This design was run with modified .lib files in place of the original ASAP7 PDK's. Gate delays, capacitances and power were changed (see the excerpt below), so these are not the results of the original ASAP7. The PDK's .lef, .gds and wire RC files are unchanged.

==> src/rtl/dt_walker.sv <==
// Table-driven decision-tree walker: one node per clock from root 0, valid/ready in and out,
// node table loaded through a config write port that only accepts writes while idle.
module dt_walker #(
  parameter int unsigned N_FEAT    = 8,
  parameter int unsigned CLASS_W   = 2,
  parameter int unsigned N_NODES   = 64,
  parameter int unsigned ADDR_W    = 6,
  parameter int unsigned FIDX_W    = 3,
  parameter int unsigned MAX_DEPTH = 8,
  localparam int unsigned NODE_W   = 1 + FIDX_W + 2 * ADDR_W
) (
  input  logic               clk,
  input  logic               rst_n,
  input  logic               in_valid,
  output logic               in_ready,
  input  logic [N_FEAT-1:0]  in_feat,
  output logic               out_valid,
  input  logic               out_ready,
  output logic [CLASS_W-1:0] out_class,
  output logic               out_err,
  input  logic               cfg_we,
  input  logic [ADDR_W-1:0]  cfg_addr,
  input  logic [NODE_W-1:0]  cfg_data,
  output logic               cfg_rej
);

  localparam int unsigned DepthW = $clog2(MAX_DEPTH + 1);
  localparam logic [NODE_W-1:0] LeafZero = {1'b1, {(NODE_W - 1){1'b0}}};

  typedef enum logic [1:0] {StIdle, StWalk, StDone} state_e;

  state_e              state_q, state_d;
  logic [N_FEAT-1:0]   feat_q, feat_d;
  logic [ADDR_W-1:0]   cur_q, cur_d;
  logic [DepthW-1:0]   depth_q, depth_d;
  logic [CLASS_W-1:0]  class_q, class_d;
  logic                err_q, err_d;
  logic                rej_q, rej_d;
  logic [NODE_W-1:0]   tbl_q [N_NODES];
  logic [NODE_W-1:0]   tbl_d [N_NODES];

  // Current node decode
  logic [NODE_W-1:0] node;
  logic              node_leaf;
  logic [FIDX_W-1:0] node_fidx, fidx_eff;
  logic [ADDR_W-1:0] node_t, node_f, nxt;
  logic              fbit, nxt_bad, depth_last, cfg_ok;

  assign node       = tbl_q[cur_q];
  assign node_leaf  = node[NODE_W-1];
  assign node_fidx  = node[NODE_W-2 -: FIDX_W];
  assign node_t     = node[2*ADDR_W-1 -: ADDR_W];
  assign node_f     = node[ADDR_W-1:0];
  // Out-of-range feature indices fall back to feature bit 0.
  assign fidx_eff   = (32'(node_fidx) < N_FEAT) ? node_fidx : '0;
  assign fbit       = feat_q[fidx_eff];
  assign nxt        = fbit ? node_t : node_f;
  assign nxt_bad    = 32'(nxt) >= N_NODES;
  assign depth_last = (32'(depth_q) + 32'd1) == MAX_DEPTH;

  assign cfg_ok = cfg_we && (state_q == StIdle) && (32'(cfg_addr) < N_NODES);
  assign rej_d  = cfg_we && !cfg_ok;

  always_comb begin
    tbl_d = tbl_q;
    if (cfg_ok) begin
      tbl_d[cfg_addr] = cfg_data;
    end
  end

  always_comb begin
    state_d = state_q;
    feat_d  = feat_q;
    cur_d   = cur_q;
    depth_d = depth_q;
    class_d = class_q;
    err_d   = err_q;
    unique case (state_q)
      StIdle: begin
        if (in_valid) begin
          feat_d  = in_feat;
          cur_d   = '0;
          depth_d = '0;
          state_d = StWalk;
        end
      end
      StWalk: begin
        if (node_leaf) begin
          class_d = node_f[CLASS_W-1:0];
          err_d   = 1'b0;
          state_d = StDone;
        end else if (nxt_bad || depth_last) begin
          class_d = '0;
          err_d   = 1'b1;
          state_d = StDone;
        end else begin
          cur_d   = nxt;
          depth_d = depth_q + DepthW'(1);
        end
      end
      StDone: begin
        if (out_ready) begin
          state_d = StIdle;
        end
      end
      default: state_d = StIdle;
    endcase
  end

  always_ff @(posedge clk or negedge rst_n) begin
    if (!rst_n) begin
      state_q <= StIdle;
      feat_q  <= '0;
      cur_q   <= '0;
      depth_q <= '0;
      class_q <= '0;
      err_q   <= 1'b0;
      rej_q   <= 1'b0;
      for (int i = 0; i < int'(N_NODES); i++) begin
        tbl_q[i] <= LeafZero;
      end
    end else begin
      state_q <= state_d;
      feat_q  <= feat_d;
      cur_q   <= cur_d;
      depth_q <= depth_d;
      class_q <= class_d;
      err_q   <= err_d;
      rej_q   <= rej_d;
      tbl_q   <= tbl_d;
    end
  end

  assign in_ready  = (state_q == StIdle);
  assign out_valid = (state_q == StDone);
  assign out_class = class_q;
  assign out_err   = err_q;
  assign cfg_rej   = rej_q;

endmodule

==> config.mk <==
export PLATFORM = asap7
export DESIGN_NAME = dt_walker
export DESIGN_NICKNAME = d
export VERILOG_FILES = /design/src/rtl/dt_walker.sv
export SDC_FILE = /design/constraint.sdc
export NUM_CORES = 1
export LEC_CHECK = 0
export ABC_AREA = 1
export BC_NLDM_LIB_FILES = /design/modified/asap7sc7p5t_AO_RVT_FF_nldm_211120.lib /design/modified/asap7sc7p5t_INVBUF_RVT_FF_nldm_220122.lib /design/modified/asap7sc7p5t_OA_RVT_FF_nldm_211120.lib /design/modified/asap7sc7p5t_SIMPLE_RVT_FF_nldm_211120.lib /design/modified/asap7sc7p5t_SEQ_RVT_FF_nldm_220123.lib
export CAP_MARGIN = 20
export CORE_ASPECT_RATIO = 2
export CORE_MARGIN = 1
export CORE_UTILIZATION = 35
export CORNER = BC
export CTS_BUF_LIST = BUFx2_ASAP7_75t_R
export DETAILED_ROUTE_END_ITERATION = 10
export DONT_BUFFER_PORTS = 1
export PLACE_DENSITY_LB_ADDON = 0.05
export SYNTH_ARGS = -nofsm -noshare
export SYNTH_HDL_FRONTEND = slang
export SYNTH_SLANG_ARGS = --single-unit
==> constraint.sdc <==
# times in ps, capacitances in fF
create_clock -name clk -period 470 [get_ports clk]
set_input_delay 47 -clock clk [delete_from_list [all_inputs] [get_ports clk]]
set_output_delay 47 -clock clk [all_outputs]
set_load 0.5 [all_outputs]
==> asap7_excerpts/config.mk <==
# Some lines of asap7/config.mk
# A value set with ?= is a default, which the design's own settings replace.
export DONT_USE_CELLS          = *x1p*_ASAP7* *xp*_ASAP7*
export DONT_USE_CELLS          += SDF* ICG*
export PLACE_DENSITY ?= 0.60
export MIN_ROUTING_LAYER       ?= M2
export MIN_CLK_ROUTING_LAYER   ?= M4
export MAX_ROUTING_LAYER       ?= M7
==> asap7_excerpts/tech.lef <==
# Some lines of asap7/lef/asap7_tech_1x_201209.lef
LAYER M2
  TYPE ROUTING ;
  DIRECTION HORIZONTAL ;
  WIDTH 0.018 ;
  PITCH 0.045 0.036 ;
END M2
LAYER M3
  TYPE ROUTING ;
  DIRECTION VERTICAL ;
  PITCH 0.036 ;
  WIDTH 0.018 ;
END M3
LAYER M4
  TYPE ROUTING ;
  DIRECTION HORIZONTAL ;
  PITCH 0.048 ;
  WIDTH 0.024 ;
END M4
LAYER M5
  TYPE ROUTING ;
  DIRECTION VERTICAL ;
  PITCH 0.048 ;
  WIDTH 0.024 ;
END M5
LAYER M6
  TYPE ROUTING ;
  DIRECTION HORIZONTAL ;
  PITCH 0.064 ;
  WIDTH 0.032 ;
END M6
LAYER M7
  TYPE ROUTING ;
  DIRECTION VERTICAL ;
  PITCH 0.064 ;
  WIDTH 0.032 ;
  TYPE ROUTING ;
  DIRECTION VERTICAL ;
END M7
# Some lines of asap7/lef/asap7sc7p5t_28_R_1x_220121a.lef
SITE asap7sc7p5t
  CLASS CORE ;
  SIZE 0.054 BY 0.270 ;
END asap7sc7p5t
==> asap7_excerpts/setRC.tcl <==
# Some lines of asap7/setRC.tcl
# Resistance in kohm and capacitance in fF, per um of wire. Final timing uses extracted values instead.
set_layer_rc -layer M2 -resistance 4.62311E-02 -capacitance 1.84542E-01
set_layer_rc -layer M3 -resistance 3.63251E-02 -capacitance 1.53955E-01
set_layer_rc -layer M4 -resistance 2.03083E-02 -capacitance 1.89434E-01
set_layer_rc -layer M5 -resistance 1.93005E-02 -capacitance 1.71593E-01
set_layer_rc -layer M6 -resistance 1.18619E-02 -capacitance 1.76146E-01
set_layer_rc -layer M7 -resistance 1.25311E-02 -capacitance 1.47030E-01
set_wire_rc -signal -resistance 3.23151E-02 -capacitance 1.73323E-01
set_wire_rc -clock -resistance 5.13971E-02 -capacitance 1.44549E-01
==> asap7_excerpts/modified/cells.lib <==
/* modified .lib (not the original values) */
/* An excerpt, not the whole library; the values are the modified ones that the flow read. It holds,
   for a selection of cell families, the type with the most instances after synthesis of the first
   run. Some cells of the worst setup path after synthesis of the first run are included. Some of
   that path's arcs have their delay table, with only the index points near the path's slews and
   loads. Where several tables fit an arc's edges, the slowest sets its delay; tables that set no
   delay on this path are left out. The other tables are samples, cut to their first index points.
   All files have the units and conditions of the first. Other cells, attributes and tables are
   omitted. */
/* /design/modified/asap7sc7p5t_AO_RVT_FF_nldm_211120.lib (modified) */
library (asap7sc7p5t_AO_RVT_FF_nldm_211120) {
  delay_model : table_lookup;
  capacitive_load_unit (1,ff);
  leakage_power_unit : "1pW";
  time_unit : "1ps";
  voltage_unit : "1V";
  nom_voltage : 0.77;
  lu_table_template (delay_template_7x7_x1) {
    variable_1 : input_net_transition;
    variable_2 : total_output_net_capacitance;
  }
  power_lut_template (power_template_7x7_x1) {
    variable_1 : input_transition_time;
    variable_2 : total_output_net_capacitance;
  }
  cell (AO21x1_ASAP7_75t_R) {
    area : 0.08748;
    leakage_power () {
      value : 50.8494;
    }
    pin (Y) {
      direction : output;
      function : "(A1 * A2) + (B)";
      timing () {
        related_pin : "B";
        timing_sense : positive_unate;
        timing_type : combinational;
        when : "(!A1 * A2)";
        cell_fall (delay_template_7x7_x1) {
          index_1 ("5, 10, 20");
          index_2 ("0.72, 1.44");
          values ( \
            "16.6343, 19.0575", \
            "17.8718, 20.2968", \
            "20.1901, 22.6392" \
          );
        }
      }
      internal_power () {
        related_pin : "B";
        when : "(!A1 * !A2)";
        rise_power (power_template_7x7_x1) {
          index_1 ("5, 10, 20");
          index_2 ("0.72, 1.44, 2.88");
          values ( \
            "0.100896, 0.105643, 0.109759", \
            "0.0960514, 0.0999572, 0.104218", \
            "0.0932148, 0.0967553, 0.101255" \
          );
        }
      }
    }
    pin (A1) {
      direction : input;
      capacitance : 0.632408;
    }
    pin (A2) {
      direction : input;
      capacitance : 0.646856;
    }
    pin (B) {
      direction : input;
      capacitance : 0.647152;
    }
  }
}
/* /design/modified/asap7sc7p5t_INVBUF_RVT_FF_nldm_220122.lib (modified) */
library (asap7sc7p5t_INVBUF_RVT_FF_nldm_211120) {
  lu_table_template (delay_template_7x7_x1) {
    variable_1 : input_net_transition;
    variable_2 : total_output_net_capacitance;
  }
  cell (BUFx12f_ASAP7_75t_R) {
    area : 0.26244;
    pin (Y) {
      direction : output;
      function : "A";
      timing () {
        related_pin : "A";
        timing_sense : positive_unate;
        timing_type : combinational;
        cell_fall (delay_template_7x7_x1) {
          index_1 ("40, 80");
          index_2 ("5.76, 11.52, 23.04, 46.08");
          values ( \
            "29.0773, 31.6145, 35.7956, 43.0358", \
            "37.4924, 40.1755, 44.5901, 52.0481" \
          );
        }
      }
    }
    pin (A) {
      direction : input;
      capacitance : 2.80989;
    }
  }
  cell (BUFx2_ASAP7_75t_R) {
    area : 0.0729;
    leakage_power () {
      value : 60.0152;
    }
    pin (Y) {
      direction : output;
      function : "A";
    }
    pin (A) {
      direction : input;
      capacitance : 0.623205;
    }
  }
  cell (INVx1_ASAP7_75t_R) {
    area : 0.04374;
    leakage_power () {
      value : 32.9424;
    }
    pin (Y) {
      direction : output;
      function : "!A";
      timing () {
        related_pin : "A";
        timing_sense : negative_unate;
        timing_type : combinational;
        cell_rise (delay_template_7x7_x1) {
          index_1 ("5, 10");
          index_2 ("0.72, 1.44, 2.88");
          values ( \
            "5.66287, 7.81609, 12.0325", \
            "7.27438, 9.64965, 13.847" \
          );
        }
      }
    }
    pin (A) {
      direction : input;
      capacitance : 0.560647;
    }
  }
}
/* /design/modified/asap7sc7p5t_OA_RVT_FF_nldm_211120.lib (modified) */
library (asap7sc7p5t_OA_RVT_FF_nldm_211120) {
  lu_table_template (delay_template_7x7_x1) {
    variable_1 : input_net_transition;
    variable_2 : total_output_net_capacitance;
  }
  cell (OAI21x1_ASAP7_75t_R) {
    area : 0.11664;
    leakage_power () {
      value : 48.5345;
    }
    pin (Y) {
      direction : output;
      function : "(!A1 * !A2) + (!B)";
      timing () {
        related_pin : "A2";
        timing_sense : negative_unate;
        timing_type : combinational;
        cell_fall (delay_template_7x7_x1) {
          index_1 ("5, 10, 20, 40");
          index_2 ("0.72, 1.44");
          values ( \
            "8.41276, 10.4466", \
            "9.64465, 11.8133", \
            "11.4608, 13.9113", \
            "13.9307, 16.9577" \
          );
        }
      }
    }
    pin (A1) {
      direction : input;
      capacitance : 1.02854;
    }
    pin (A2) {
      direction : input;
      capacitance : 0.895504;
    }
    pin (B) {
      direction : input;
      capacitance : 1.14448;
    }
  }
}
/* /design/modified/asap7sc7p5t_SIMPLE_RVT_FF_nldm_211120.lib (modified) */
library (asap7sc7p5t_SIMPLE_RVT_FF_nldm_250407) {
  lu_table_template (delay_template_7x7) {
    variable_1 : input_net_transition;
    variable_2 : total_output_net_capacitance;
  }
  power_lut_template (power_template_7x7) {
    variable_1 : input_transition_time;
    variable_2 : total_output_net_capacitance;
  }
  cell (AND3x1_ASAP7_75t_R) {
    area : 0.08748;
    cell_leakage_power : 59.9685;
    leakage_power () {
      value : 59.9685;
    }
    pin (Y) {
      direction : output;
      function : "(A * B * C)";
      timing () {
        related_pin : "C";
        timing_sense : positive_unate;
        timing_type : combinational;
        cell_rise (delay_template_7x7) {
          index_1 ("10, 20");
          index_2 ("0.72, 1.44");
          values ( \
            "26.3499, 30.1984", \
            "28.1238, 31.9852" \
          );
        }
      }
    }
    pin (A) {
      direction : input;
      capacitance : 0.77092;
    }
    pin (B) {
      direction : input;
      capacitance : 0.722687;
    }
    pin (C) {
      direction : input;
      capacitance : 0.761592;
    }
  }
  cell (NAND2x1_ASAP7_75t_R) {
    area : 0.08748;
    cell_leakage_power : 49.6555;
    leakage_power () {
      value : 49.6555;
    }
    pin (Y) {
      direction : output;
      function : "(!A) + (!B)";
    }
    pin (A) {
      direction : input;
      capacitance : 0.873974;
    }
    pin (B) {
      direction : input;
      capacitance : 0.875246;
    }
  }
  cell (NAND2x2_ASAP7_75t_R) {
    area : 0.1458;
    pin (Y) {
      direction : output;
      function : "(!A) + (!B)";
      timing () {
        related_pin : "B";
        timing_sense : negative_unate;
        timing_type : combinational;
        cell_rise (delay_template_7x7) {
          index_1 ("10, 20");
          index_2 ("1.44, 2.88");
          values ( \
            "7.84374, 9.94148", \
            "10.0686, 12.8352" \
          );
        }
      }
    }
    pin (A) {
      direction : input;
      capacitance : 1.70026;
    }
    pin (B) {
      direction : input;
      capacitance : 1.79963;
    }
  }
  cell (NAND3x1_ASAP7_75t_R) {
    area : 0.16038;
    pin (Y) {
      direction : output;
      function : "(!A) + (!B) + (!C)";
      timing () {
        related_pin : "A";
        timing_sense : negative_unate;
        timing_type : combinational;
        cell_fall (delay_template_7x7) {
          index_1 ("5, 10, 20");
          index_2 ("1.44, 2.88");
          values ( \
            "6.80013, 9.6803", \
            "8.17863, 11.078", \
            "9.9794, 13.6619" \
          );
        }
      }
    }
    pin (A) {
      direction : input;
      capacitance : 1.15075;
    }
    pin (B) {
      direction : input;
      capacitance : 1.11939;
    }
    pin (C) {
      direction : input;
      capacitance : 1.08006;
    }
  }
  cell (NOR2x1_ASAP7_75t_R) {
    area : 0.08748;
    cell_leakage_power : 27.5237;
    leakage_power () {
      value : 27.5237;
    }
    pin (Y) {
      direction : output;
      function : "(!A * !B)";
      timing () {
        related_pin : "A";
        timing_sense : negative_unate;
        timing_type : combinational;
        cell_rise (delay_template_7x7) {
          index_1 ("5, 10");
          index_2 ("0.72, 1.44, 2.88");
          values ( \
            "12.15, 15.5328, 22.1491", \
            "14.3325, 17.8232, 24.4726" \
          );
        }
      }
      internal_power () {
        related_pin : "B";
        rise_power (power_template_7x7) {
          index_1 ("5, 10, 20");
          index_2 ("0.72, 1.44");
          values ( \
            "0.437083, 0.447184", \
            "0.425852, 0.434229", \
            "0.423868, 0.428118" \
          );
        }
      }
    }
    pin (A) {
      direction : input;
      capacitance : 0.926024;
    }
    pin (B) {
      direction : input;
      capacitance : 0.938561;
    }
  }
  cell (OR2x2_ASAP7_75t_R) {
    area : 0.08748;
    cell_leakage_power : 65.1474;
    leakage_power () {
      value : 65.1474;
    }
    pin (Y) {
      direction : output;
      function : "(A) + (B)";
      timing () {
        related_pin : "A";
        timing_sense : positive_unate;
        timing_type : combinational;
        cell_rise (delay_template_7x7) {
          index_1 ("5, 10");
          index_2 ("1.44, 2.88");
          values ( \
            "14.2837, 16.639", \
            "15.8444, 18.1936" \
          );
        }
      }
    }
    pin (A) {
      direction : input;
      capacitance : 0.585601;
    }
    pin (B) {
      direction : input;
      capacitance : 0.583483;
    }
  }
  cell (TIEHIx1_ASAP7_75t_R) {
    area : 0.04374;
    cell_leakage_power : 0.648635;
    leakage_power () {
      value : 0.648635;
    }
    pin (H) {
      direction : output;
      function : "1";
    }
  }
}
/* /design/modified/asap7sc7p5t_SEQ_RVT_FF_nldm_220123.lib (modified) */
library (asap7sc7p5t_SEQ_RVT_FF_nldm_220123) {
  lu_table_template (delay_template_7x7) {
    variable_1 : input_net_transition;
    variable_2 : total_output_net_capacitance;
  }
  power_lut_template (passive_power_template_7x1) {
    variable_1 : input_transition_time;
  }
  cell (DFFASRHQNx1_ASAP7_75t_R) {
    area : 0.37908;
    leakage_power () {
      value : 202.111;
    }
    pin (QN) {
      direction : output;
      function : "IQN";
      timing () {
        related_pin : "CLK";
        timing_sense : non_unate;
        timing_type : rising_edge;
        cell_fall (delay_template_7x7) {
          index_1 ("5, 10");
          index_2 ("0.72, 1.44, 2.88, 5.76");
          values ( \
            "58.0706, 64.3007, 74.343, 89.6599", \
            "60.5068, 66.7449, 76.7883, 92.1006" \
          );
        }
      }
    }
    pin (CLK) {
      direction : input;
      capacitance : 0.447805;
      internal_power () {
        when : "(!D * !RESETN * !SETN * !QN)";
        rise_power (passive_power_template_7x1) {
          index_1 ("5, 10");
          values ( \
            "0.337845, 0.332957" \
          );
        }
      }
    }
    pin (D) {
      direction : input;
      capacitance : 0.554852;
    }
    pin (RESETN) {
      direction : input;
      capacitance : 0.714589;
    }
    pin (SETN) {
      direction : input;
      capacitance : 1.03637;
    }
    ff (IQN,IQNN) {
      clear : "!SETN";
      clocked_on : "CLK";
      next_state : "!D";
      preset : "!RESETN";
    }
  }
}
The following results are with the modified .lib, not the original.
* After elaboration in Yosys (flattened, before gate mapping) *
Cells that the tools add are included.

storage, ports and cells
  register bits = 1048
  output and inout port bits = 6

operators by class
  reduce and logical (&&, ||, !) cells = 11
  magnitude comparators = 4
  muxes and demuxes = 26
  eq/ne operators = 8
  add/sub/neg operators = 2
  bitwise gates (word level) = 2

operators by type and width
  operator                                                               number
  1024-bit bitwise mux                                                   1
  16-bit binary-select mux with 6-bit select                             1
  16-bit demux with 6-bit select                                         1
  16-bit two-way mux                                                     3
  6-bit two-way mux                                                      4
  7-bit >= comparator, second input constant                             2
  6-bit inverter with 7-bit output                                       2
  2-bit two-way mux                                                      6
  4-bit two-way mux                                                      3
  6-bit one-hot mux with 2 select lines                                  1
  4-bit one-hot mux with 2 select lines                                  1
  7-bit by 1-bit < comparator with 1-bit output, second input constant   1
  2-bit inequality test, second input constant                           3
  2-bit one-hot mux with 3 select lines                                  1
  4-bit by 1-bit adder with 5-bit output, second input constant          1
  5-bit by 4-bit equality test with 1-bit output, second input constant  1
  4-bit by 1-bit adder with 4-bit output, second input constant          1
  3-bit by 4-bit < comparator with 1-bit output, second input constant   1
  2-bit AND reduction                                                    2
  4-bit AND reduction                                                    1
  2-bit nonzero test                                                     2
  1-bit binary-select mux with 3-bit select                              1
  1-bit logical AND                                                      3
  1-bit two-way mux                                                      3
  7 further kinds                                                        7

* Longest topological paths before layout *
Gate-level depths: netlist of the first run.

  word-level depth = 10
  mapped depth = 18
  depth with buffers taken out = 16

* Least setup slack after synthesis of the first run *
No wires, ideal clock.

  kind = flip-flop to flip-flop
  start = reg cur_q[0]
  end = reg cur_q[4]
  clock period less this slack = 352.6 ps
  data required time = 446.5 ps
  setup time = 23.5 ps
  data arrival time = 329.1 ps
  path buffers = 4
  slack = 117.4 ps
  stages on the path, launching flop included = 15
  cells stage by stage = DFFASRHQNx1 BUFx12f BUFx6f BUFx6f BUFx3 AO21x1 AO21x1 NAND3x1 AND3x1 OAI21x1 NAND3x1 NAND2x1 NAND3x1 NAND3x1 NAND2x2

on the way
  word-level cells in the longest chain between the ends = 10
  elaborated cells on any way between the ends = 12

RTL lines
  element                                                     RTL line  text
  start: declaration                                          34        logic [ADDR_W-1:0] cur_q, cur_d;
  start signal: assignment                                    125       cur_q <= cur_d;
  6-bit inverter with 7-bit output (implied by the code) (*)  49        assign node = tbl_q[cur_q];
  16-bit binary-select mux with 6-bit select (*)              49
  16-bit two-way mux (implied by the code) (*) (2 in series)  49
  1-bit binary-select mux with 3-bit select                   56        assign fbit = feat_q[fidx_eff];
  1-bit two-way mux (implied by the code)                     56
  6-bit two-way mux                                           57        assign nxt = fbit ? node_t : node_f;
  6-bit two-way mux                                           92        end else if (nxt_bad || depth_last) begin
  6-bit two-way mux                                           88        if (node_leaf) begin
  6-bit one-hot mux with 2 select lines                       78        unique case (state_q)

Every way passes the cells marked *; elsewhere a longest branch is shown, timed or not. The select of a mux whose other input is x is not followed.
A chain may end at the register's enable or synchronous reset.

* Worst setup path after layout of the first run *
Ends and elaborated chain as after synthesis.

* Cells and area after synthesis of the first run, for the excerpt's cell types *
instances and area
  library cell                   number  area (µm²)
  AO21x1                         1517    132.707
  DFFASRHQNx1                    1048    397.276
  NOR2x1                         1034    90.454
  NAND2x1                        689     60.274
  BUFx2                          404     29.452
  NAND3x1                        170     27.265
  INVx1                          126     5.511
  OAI21x1                        35      4.082
  BUFx12f                        11      2.887
  OR2x2                          11      0.962
  NAND2x2                        9       1.312
  AND3x1                         4       0.350
  TIEHIx1                        1       0.044
  types not in the excerpt (15)  598     70.553
  total                          5657    823.128

* Worst setup path after synthesis of the first run, arc by arc *
No wires, ideal clock.

launch
  kind = flip-flop to flip-flop
  clock arrival at the launching flip-flop = 0.0 ps

arc by arc
  library cell  arc        edges         input transition (ps)  load capacitance (fF)  arc delay (ps)  arrival at the output (ps)
  DFFASRHQNx1   CLK to QN  rise to fall  0.0                    2.80                   71.4            71.4
  BUFx12f       A to Y     fall to fall  42.0                   14.35                  33.1            104.5
  BUFx6f        A to Y     fall to fall  16.3                   8.05                   24.7            129.1
  BUFx6f        A to Y     fall to fall  14.3                   7.73                   23.6            152.8
  BUFx3         A to Y     fall to fall  13.9                   9.52                   30.7            183.5
  AO21x1        A2 to Y    fall to fall  25.8                   0.65                   20.4            203.9
  AO21x1        B to Y     fall to fall  8.3                    1.08                   18.7            222.5
  NAND3x1       B to Y     fall to rise  10.5                   0.76                   11.0            233.6
  AND3x1        C to Y     rise to rise  19.3                   0.89                   28.9            262.5
  OAI21x1       A2 to Y    rise to fall  15.7                   1.08                   11.8            274.3
  NAND3x1       B to Y     fall to rise  20.4                   0.87                   14.4            288.7
  NAND2x1       A to Y     rise to fall  22.6                   1.04                   8.6             297.3
  NAND3x1       C to Y     fall to rise  10.8                   1.15                   13.9            311.2
  NAND3x1       A to Y     rise to fall  17.1                   1.80                   10.3            321.5
  NAND2x2       B to Y     fall to rise  15.8                   0.55                   7.6             329.1

at the end point
  data arrival time = 329.1 ps
  data required time = 446.5 ps
  slack = 117.4 ps

The following results are with the modified .lib, not the original.
==> results.json, run 1 <==
{
  "yosys.area.top_type": "DFFASRHQNx1",
  "p_seq_frac": 0.468,
  "worst_setup_path_start_kind": "flip-flop",
  "grt_pass1_wl_mm": 35.1,
  "max-cap-violations": 0,
  "ys_ff_latch": 1048,
  "min_period_over_period": 1.01,
  "powerDensity_mw_per_mm2": 13100,
  "finalHoldViolations": 0,
  "final_area_sq_um": 924,
  "rsz0062_at_grt": "true",
  "initial_core_util": 0.352,
  "regArea_sq_um": 397,
  "row_count": 253,
  "hp-class": "input pin to flip-flop",
  "synth_cell_types": 28,
  "place_congestion": 0.577,
  "clock-sinks": 1048,
  "root_buffer": "BUFx2",
  "setup_viol": 2,
  "relSlewSlack": 0.0529,
  "violations": "setup timing",
  "dieHeight_microns": 70.6,
  "drtIter0Drc": 1164,
  "grt_util_all_layers": 0.115,
  "ir_drop_v": 0.00335,
  "ys_top_cells_by_count": "AO21x1 (1517), DFFASRHQNx1 (1048), NOR2x1 (1034), NAND2x1 (689), BUFx2 (404)",
  "critPathMaxFanout": 29,
  "worstSkewPairLatency_ps": 164,
  "dr_total_vias": 57600,
  "timing.final.max_slew_violations": 0,
  "dpl_cell_area_sq_um": 872,
  "post-synth-top-count-cell": "AO21x1",
  "arrival_ps": 607,
  "synth_top_area_share": 0.483,
  "multi_input_area_sq_um": 377,
  "cts_htree_levels": 4,
  "ant_nets": 0,
  "power.internal_mw": 7.18,
  "yosys_warnings": 1,
  "drive_above_1_share": 0.117,
  "coreArea_sq_mm": 0.00234,
  "critPathRequiredTime_ps": 604,
  "dr.pass1.iters": 6,
  "grt.overflow.total": 0,
  "antenna_cells": 0,
  "areaGrowthSynthToFinish_pct": 12.2,
  "routedWlPerCell_microns": 3.29,
  "p_leak_nw": 364,
  "ys_dominant_reg_cell": "DFFASRHQNx1",
  "power_frac_comb": 0.405,
  "routed_wl_mm": 25.1,
  "avgSynthCellArea_sq_um": 0.146,
  "dieArea_sq_mm": 0.00256,
  "clk_pin_slew_ps": 30,
  "sw_frac_of_total": 0.404,
  "power_frac_clock": 0.127,
  "dp_cells": 7038,
  "async_flop_share": 1.00,
  "io-pin-count": 41,
  "finalWorstSetupSlack_ps": -3.31,
  "vias_per_cell": 7.55,
  "skew_ps": 19.6,
  "grt_pass1_vias": 50800,
  "outcome": "finished with violations",
  "tightest_slew_ps": 303,
  "stdcell_count": 7630,
  "switchingPower_mw": 4.88,
  "port_buffers": 0,
  "hpwlAfterDp_mm": 14.6,
  "cts.path.max_buffers": 4,
  "cts_tree": "done",
  "die_w_microns": 36.3,
  "ys_seq_area_frac": 0.483,
  "syn_inst": 5657,
  "end_kind": "flip-flop",
  "total_power_mw": 12.1,
  "fin_nets": 6938,
  "drc": 0,
  "numCtsBuffers": 165,
  "period_needed_ps": 473,
  "syn_area_sq_um": 823,
  "critPathKind": "flip-flop to flip-flop",
  "max_freq_mhz": 2110,
  "fill_cells": 11700,
  "synthTopCellsByArea": "DFFASRHQNx1 (48%), AO21x1 (16%), NOR2x1 (11%), NAND2x1 (7.3%), AOI21x1 (4.5%)",
  "grt_max_degree": 251
}
==> worst max-delay path: stages (launching register included) <==
cell,delay [ps]
DFFASRHQNx1,80
BUFx6f,30
BUFx6f,23
BUFx24,31
BUFx6f,55
NAND2x1,19
AO22x1,27
NAND2x1,8
AO21x1,21
AO21x1,29
AO21x1,24
NAND2x1,9
INVx1,9
NAND3x1,14
NAND3x1,12
NAND2x2,9
==> logic make-up after synthesis <==
group,synth area share
flip-flops,0.483
other,0.0000531
AO/OA/AOI/OAI,0.235
AND/OR/NAND/NOR,0.222
buffers and inverters,0.0607
==> power by group through the flow <==
stage | Clock (mW) | Combinational, mW | Sequential (mW)
after floorplan | 0 | 3.82 | 5.64
after global placement | 0 | 4.60 | 5.76
after detailed placement | 0 | 4.61 | 5.75
after CTS | 1.58 | 4.81 | 5.65
after global routing | 1.70 | 5.13 | 5.71
final | 1.53 | 4.88 | 5.64
==> repair_timing <==
item,in CTS,in global routing
cloned,0,8
setup buffers,1,18
endpoints found under the hold margin,1633,0
setup endpoints to repair,5,71
pin swaps,0,3
hold buffers,297,0
==> state kept, by name (all words and copies together) (netlist names) <==
name and cells:
cfg_rej 1, depth_q 4, tbl_q 1024, feat_q 8, cur_q 6, out_class 2, state_q 2, out_err 1
==> cell usage in the layout, fill, tap and decap left out, types with 121 or more instances in the layout <==
master	netlist	layout
AOI21x1	315	315
NAND2x1	689	682
AO21x1	1517	1517
BUFx3	72	121
NAND3x1	170	167
INVx1	126	179
DFFASRHQNx1	1048	1048
TIEHIx1	1	1048
NOR2x1	1034	1034
BUFx2	404	430
==> metal layers <==
| layer | up-vias | wire length (microns) | global-route usage |
|---|---|---|---|
| M1 | 20200 | - | - |
| M2 | 34500 | 8980 | 0.242 |
| M3 | 2555 | 14100 | 0.273 |
| M4 | 311 | 1420 | 0.0151 |
| M5 | 0 | 537 | 0.0198 |
| M6 | 0 | 0 | 0 |
| M7 | - | 0 | 0 |
==> final timing paths <==
path / slack, ps / from / cells past startpoint / endpoint
max: -3 / cur_q[0]$_DFFE_PN0P_ / 15 / cur_q[4]$_DFFE_PN0P_
min: 30 / cfg_data[0] / 7 / tbl_q[736]$_DFFE_PN0P_
max reg2reg: -3 / cur_q[0]$_DFFE_PN0P_ / 15 / cur_q[4]$_DFFE_PN0P_
min reg2reg: 58 / depth_q[3]$_DFFE_PN0P_ / 1 / depth_q[3]$_DFFE_PN0P_
max in group asynchronous: -2 / rst_n / 15 / tbl_q[351]$_DFFE_PN1P_
min in group asynchronous: 45 / rst_n / 11 / cfg_rej$_DFF_PN0_
==> per-stage QoR <==
stage	setup WS [ps]	TNS (ps)	util	hold WS (ps)
after detailed placement	-35.0	-329	0.373	20.3
after global routing	-9.34	-29.6	0.395	1.32
after global placement	-13.9	-80.6	0.373	20.4
final	-3.31	-5.51	0.395	30.4
after floorplan	117	0	-	5.99
after CTS	1.83	0	0.391	0.518
==> cell type report <==
cell class | instances | share of cell area
sequential | 1048 | 0.430
timing repair buffer | 559 | 0.0672
tap | 633 | 0.0200
inverter | 130 | 0.00695
clock inverter | 94 | 0.00508
timing repair inverter | 1 | 0.000126
tie | 1048 | 0.0496
multi-input combinational | 3950 | 0.408
clock buffer | 167 | 0.0132
No activity file was read; power rests on OpenSTA's default activity.
==> run 2, diff against run 1 <==
ABC_AREA = unset   (was 1)
The following results are with the modified .lib, not the original.
==> results.json, run 2 <==
{
  "dp_slack_ps": -38.1,
  "grt.overflow.total": 0,
  "numCtsBuffers": 163,
  "timing.final.max_slew_violations": 0,
  "synth_top_area_share": 0.494,
  "vias_per_cell": 7.54,
  "worstSkewPairLatency_ps": 165,
  "min_delay_path_depth": 7,
  "finalWorstSetupSlack_ps": -27.4,
  "ys_seq_area_frac": 0.494,
  "port_buffers": 0,
  "drc": 0,
  "outcome": "finished with violations",
  "switchingPower_mw": 4.30,
  "avgSynthCellArea_sq_um": 0.139,
  "post-synth-top-count-cell": "AO21x1",
  "clk_pin_slew_ps": 31,
  "power_frac_comb": 0.385,
  "clock-sinks": 1048,
  "grt_max_degree": 205,
  "setup_viol": 13,
  "critPathKind": "flip-flop to flip-flop",
  "violations": "setup timing",
  "grt_pass1_vias": 50500,
  "largestRegisters": "tbl_q: 1024 flops, feat_q: 8 flops, cur_q: 6 flops",
  "power_frac_clock": 0.135,
  "hp-class": "input pin to flip-flop",
  "async_flop_share": 1.00,
  "cts.path.max_buffers": 4,
  "dieHeight_microns": 69.8,
  "max-cap-violations": 0,
  "antenna_cells": 0,
  "power.internal_mw": 7.01,
  "r2r_cells": 14,
  "rsz0062_at_grt": "true",
  "place_congestion": 0.583,
  "dieArea_sq_mm": 0.00250,
  "end_kind": "flip-flop",
  "routed_wl_mm": 25.1,
  "worst_setup_path_start_kind": "flip-flop",
  "ir_drop_v": 0.00257,
  "powerDensity_mw_per_mm2": 12500,
  "dr_total_vias": 58400,
  "initial_core_util": 0.352,
  "synth_cell_types": 38,
  "m2_length_mm": 8.55,
  "wl_m3_mm": 14.4,
  "hpwlAfterDp_mm": 15.0,
  "synthTopCellsByArea": "DFFASRHQNx1 (49%), AO21x1 (12%), NOR2x1 (11%), OA211x2 (6.5%), NAND2x1 (5.6%)",
  "critPathRequiredTime_ps": 621,
  "ant_nets": 0,
  "dpl_cell_area_sq_um": 858,
  "arrival_ps": 649,
  "drive_above_1_share": 0.196,
  "most-common-layout-cells": "AO21x1 (1084), DFFASRHQNx1 (1048), TIEHIx1 (1048), NOR2x1 (1039), INVx1 (518)",
  "sw_frac_of_total": 0.380,
  "areaGrowthSynthToFinish_pct": 13.0,
  "drtIter0Drc": 1293,
  "ys_dominant_reg_cell": "DFFASRHQNx1",
  "fin_nets": 7053,
  "yosys_warnings": 1,
  "gr-usage-m4": 0.0149,
  "grt_use_m2": 0.237,
  "largest_register": "tbl_q",
  "cts_htree_levels": 4,
  "final_common_cell": "AO21x1",
  "skew_ps": 14.0,
  "syn_inst": 5770,
  "p_seq_frac": 0.480,
  "coreArea_sq_mm": 0.00228,
  "max_freq_mhz": 2010,
  "min_period_over_period": 1.06,
  "period_needed_ps": 497,
  "tightest_slew_ps": 319,
  "row_count": 250,
  "final_area_sq_um": 908,
  "relSlewSlack": 0.00249,
  "largest_reg_flops": 1024,
  "cts_tree": "done",
  "ys_top_cells_by_count": "AO21x1 (1084), DFFASRHQNx1 (1048), NOR2x1 (1040), NAND2x1 (516), BUFx2 (509)",
  "wl_m4_mm": 1.35,
  "dr.pass1.iters": 5,
  "grt-busiest-layer": "M3",
  "syn_area_sq_um": 803,
  "grt_pass1_wl_mm": 34.8,
  "p_leak_nw": 377,
  "critPathMaxFanout": 15,
  "root_buffer": "BUFx2",
  "yosys.area.top_type": "DFFASRHQNx1",
  "io-pin-count": 41,
  "die_w_microns": 35.9,
  "use_m3": 0.281,
  "grt_util_all_layers": 0.117,
  "finalHoldViolations": 0,
  "routedWlPerCell_microns": 3.24,
  "ys_ff_latch": 1048,
  "fin_tns_setup_ps": -185
}
-- run 2: logic make-up after synthesis --
family / after synthesis / synth area share
flops: 1048 / 0.494
simple gates: 2081 / 0.229
compound gates: 1649 / 0.203
buf+inv: 991 / 0.0736
other cells: 1 / 0.0000544
-- run 2: power by group through the flow --
stage	sequential [mW]	combinational, mW	clock, mW
global route	5.48	4.58	1.69
CTS	5.43	4.35	1.57
floorplan	5.44	3.29	0
detailed placement	5.54	4.06	0
global placement	5.53	4.05	0
finish	5.42	4.36	1.53
-- run 2: worst paths after layout --
kind | start | slack (ps) | end
max | cur_q[0]$_DFFE_PN0P_ | -27 | cur_q[1]$_DFFE_PN0P_
min | cfg_data[0] | 23 | tbl_q[800]$_DFFE_PN0P_
max reg2reg | cur_q[0]$_DFFE_PN0P_ | -27 | cur_q[1]$_DFFE_PN0P_
min reg2reg | depth_q[3]$_DFFE_PN0P_ | 58 | depth_q[3]$_DFFE_PN0P_
max in group asynchronous | rst_n | -25 | tbl_q[799]$_DFFE_PN1P_
min in group asynchronous | rst_n | 25 | tbl_q[41]$_DFFE_PN0P_
-- run 2: timing repair --
item | CTS | global route
cloned | 12 | 9
hold endpoints to repair | 1476 | 10
pin swaps | 14 | 13
setup endpoints to repair | 12 | 236
hold buffers | 272 | 5
setup buffers | 21 | 2
-- run 2: metal layers --
layer  vias to the layer above  share of wire
M1                       20500              -
M2                       35000           0.34
M3                        2490           0.57
M4                         335          0.054
M5                           2          0.032
M6                           0              0
M7                           -              0
-- run 2: worst max-delay path, stage by stage, from the launching register on --
cell,delay (ps)
DFFASRHQNx1,70
BUFx3,32
BUFx12f,25
BUFx12f,28
BUFx6f,28
NAND2x1,7
OA211x2,37
OR3x1,26
AO21x1,21
AO33x2,34
OR4x1,28
OA33x2,52
BUFx3,29
AND4x1,19
AO221x1,24
-- run 2: per-stage QoR --
| step | total power [mW] | instances | utilization | hold slack, ps |
|---|---|---|---|---|
| after floorplan | 8.73 | 6817 | - | 5.99 |
| after global placement | 9.58 | 7155 | 0.376 | 25.9 |
| after detailed placement | 9.60 | 7155 | 0.376 | 26.7 |
| after CTS | 11.4 | 7721 | 0.396 | 0.0699 |
| after global routing | 11.8 | 7740 | 0.398 | -0.252 |
| final | 11.3 | 7740 | 0.398 | 22.8 |
-- run 2: cell type report --
cell class                 count  area, sq um
multi-input combinational   3730          348
timing repair buffer         563         61.5
inverter                     463         20.5
sequential                  1048          397
tap                          626         18.3
clock inverter                93         4.58
fill                       11800         1370
timing repair inverter         1       0.0875
tie                         1048         45.8
clock buffer                 168         12.2
==> run 3, diff against run 2 <==
--- a/config.mk
+++ b/config.mk
@@ -11,3 +11,3 @@
 export CORE_MARGIN = 1
-export CORE_UTILIZATION = 35
+export CORE_UTILIZATION = 50
 export CORNER = BC
==> constraint.sdc (replaced) <==
# times in ps, capacitances in fF
create_clock -name clk -period 455 [get_ports clk]
set_input_delay 45.5 -clock clk [delete_from_list [all_inputs] [get_ports clk]]
set_output_delay 45.5 -clock clk [all_outputs]
set_load 5 [all_outputs]
The following results are with the modified .lib, not the original.
==> results.json, run 3 (same netlist as run 2, synthesis figures left out) <==
{
  "outcome": "finished with violations",
  "violations": "slew limit, setup timing",
  "largest_reg_flops": 1024,
  "io-pin-count": 41,
  "max-cap-violations": 0,
  "cts_htree_levels": 4,
  "worstSkewPairLatency_ps": 154,
  "skew_ps": 13.7,
  "critPathRequiredTime_ps": 550,
  "p_seq_frac": 0.486,
  "dieHeight_microns": 58.7,
  "fin_tns_setup_ps": -670,
  "drive_above_1_share": 0.190,
  "clk_pin_slew_ps": 31,
  "grt_pass1_vias": 51200,
  "routedWlPerCell_microns": 2.93,
  "worst_setup_path_start_kind": "input pin",
  "finalWorstSetupSlack_ps": -96.6,
  "max_freq_mhz": 1810,
  "clock-sinks": 1048,
  "p_leak_nw": 374,
  "sw_frac_of_total": 0.376,
  "dp_cells": 7063,
  "grt.overflow.total": 0,
  "areaGrowthSynthToFinish_pct": 12.0,
  "switchingPower_mw": 4.34,
  "grt_util_all_layers": 0.146,
  "initial_core_util": 0.503,
  "worst_path_dominant_cell_family": "buffers and inverters",
  "min_delay_path_depth": 6,
  "power.internal_mw": 7.21,
  "arrival_ps": 646,
  "port_buffers": 0,
  "timing.final.max_slew_violations": 32,
  "drtIter0Drc": 1366,
  "hp-start": "cfg_addr[4]",
  "period_needed_ps": 552,
  "min_period_over_period": 1.21,
  "numCtsBuffers": 155,
  "finalHoldViolations": 0,
  "power_frac_comb": 0.385,
  "grt_max_degree": 217,
  "min_to": "tbl_q[111]$_DFFE_PN1P_",
  "coreArea_sq_mm": 0.00160,
  "r2r_cells": 13,
  "cts_tree": "done",
  "r2r_setup_slack_ps": -13,
  "largest_register": "tbl_q",
  "path_buf_inv": 11,
  "most-common-layout-cells": "AO21x1 (1084), DFFASRHQNx1 (1048), TIEHIx1 (1048), NOR2x1 (1039), INVx1 (515)",
  "setup_viol": 54,
  "row_count": 209,
  "rsz0062_at_grt": "true",
  "routed_wl_mm": 22.2,
  "place_congestion": 0.622,
  "end_kind": "async pin",
  "critPathMaxFanout": 106,
  "dr_total_vias": 58000,
  "slowest_delay_ps": 77,
  "ant_nets": 0,
  "largestRegisters": "tbl_q: 1024 flops, feat_q: 8 flops, cur_q: 6 flops",
  "power_frac_clock": 0.129,
  "fill_cells": 8800,
  "die_w_microns": 30.3,
  "vias_per_cell": 7.66,
  "critPathMostFrequentCell": "BUFx2",
  "dr.pass1.iters": 4,
  "grt_pass1_wl_mm": 31.9,
  "cts.path.max_buffers": 4,
  "powerDensity_mw_per_mm2": 12800,
  "drc": 0,
  "r2r_end": "cur_q[0]$_DFFE_PN0P_",
  "stdcell_count": 7575,
  "critPathSlowestCell": "BUFx24",
  "ir_drop_v": 0.00349,
  "critPathKind": "input pin to async pin",
  "root_buffer": "BUFx2",
  "antenna_cells": 0,
  "total_power_mw": 11.6,
  "fin_nets": 7008,
  "final_common_cell": "AO21x1",
  "tightest_slew_ps": 348,
  "path_cells": "BUFx2 > BUFx2 > BUFx2 > BUFx2 > BUFx2 > BUFx2 > BUFx2 > BUFx24 > BUFx24 > BUFx16f > BUFx24",
  "hp-class": "input pin to flip-flop",
  "worstReg2RegStart": "cur_q[1]$_DFFE_PN0P_",
  "relSlewSlack": -0.0888,
  "dieArea_sq_mm": 0.00178,
  "hpwlAfterDp_mm": 13.8
}
## run 3: layer usage
| layer | global-route usage | up-vias | routed length, microns |
|---|---|---|---|
| M6 | 0 | 8 | 4 |
| M5 | 0.0445 | 10 | 993 |
| M4 | 0.0189 | 466 | 1780 |
| M3 | 0.357 | 3450 | 12800 |
| M7 | 0.00183 | - | 41 |
| M2 | 0.283 | 33600 | 6630 |
| M1 | - | 20400 | - |
## run 3: layout make-up
cell class                      count  area [sq um]  share of cell area
Tie cell                         1048          45.8              0.0510
Tap cell                          523          15.3              0.0170
Clock inverter                     80          3.86             0.00429
Sequential cell                  1048           397               0.442
Clock buffer                      156          11.4              0.0126
Timing Repair Buffer              526          57.6              0.0640
Inverter                          463          20.4              0.0227
Multi-Input combinational cell   3731           348               0.387
## run 3: tightest hold or removal path: cells and delay by family
kind | cells | cell delay [ps]
AOI/OAI and AO/OA | 1 | 22
and+or+nand+nor | 1 | 25
buffers and inverters | 4 | 91
## run 3: worst max-delay path by stage
| stage | to | startpoint | depth (start not counted) | slack (ps) |
|---|---|---|---|---|
| final | tbl_q[927]$_DFFE_PN1P_ | rst_n | 11 | -97 |
| after global routing | cur_q[0]$_DFFE_PN0P_ | cur_q[1]$_DFFE_PN0P_ | 9 | -17 |
| after CTS | cur_q[0]$_DFFE_PN0P_ | cur_q[1]$_DFFE_PN0P_ | 12 | -0.6 |
| after detailed placement | cur_q[4]$_DFFE_PN0P_ | cur_q[2]$_DFFE_PN0P_ | 9 | -18 |
| after global placement | cur_q[4]$_DFFE_PN0P_ | cur_q[2]$_DFFE_PN0P_ | 9 | -13 |
| after floorplan | cur_q[4]$_DFFE_PN0P_ | cur_q[1]$_DFFE_PN0P_ | 10 | 25 |
## run 3: per-stage QoR
step / hold slack [ps] / utilization / setup slack [ps] / area [sq um]
floorplan: 4.49 / - / 25.1 / 849
global placement: 19.0 / 0.536 / -13.0 / 855
detailed placement: 18.9 / 0.536 / -17.8 / 855
CTS: 0.728 / 0.560 / -0.646 / 894
global route: 0.223 / 0.563 / -16.7 / 900
finish: 10.7 / 0.563 / -96.6 / 900
## run 3: repair_timing
action	CTS	global route
setup endpoints to repair	11	41
cloned	1	6
hold endpoints to repair	1442	8
hold buffers	240	6
pin swaps	18	14
setup buffers	9	13
## run 3: power by group through the flow
stage / clock (mW) / sequential (mW) / combinational [mW]
after floorplan: 0 / 5.62 / 3.42
after global placement: 0 / 5.72 / 4.10
after detailed placement: 0 / 5.72 / 4.13
after CTS: 1.50 / 5.61 / 4.36
after global routing: 1.61 / 5.67 / 4.64
final: 1.49 / 5.62 / 4.44
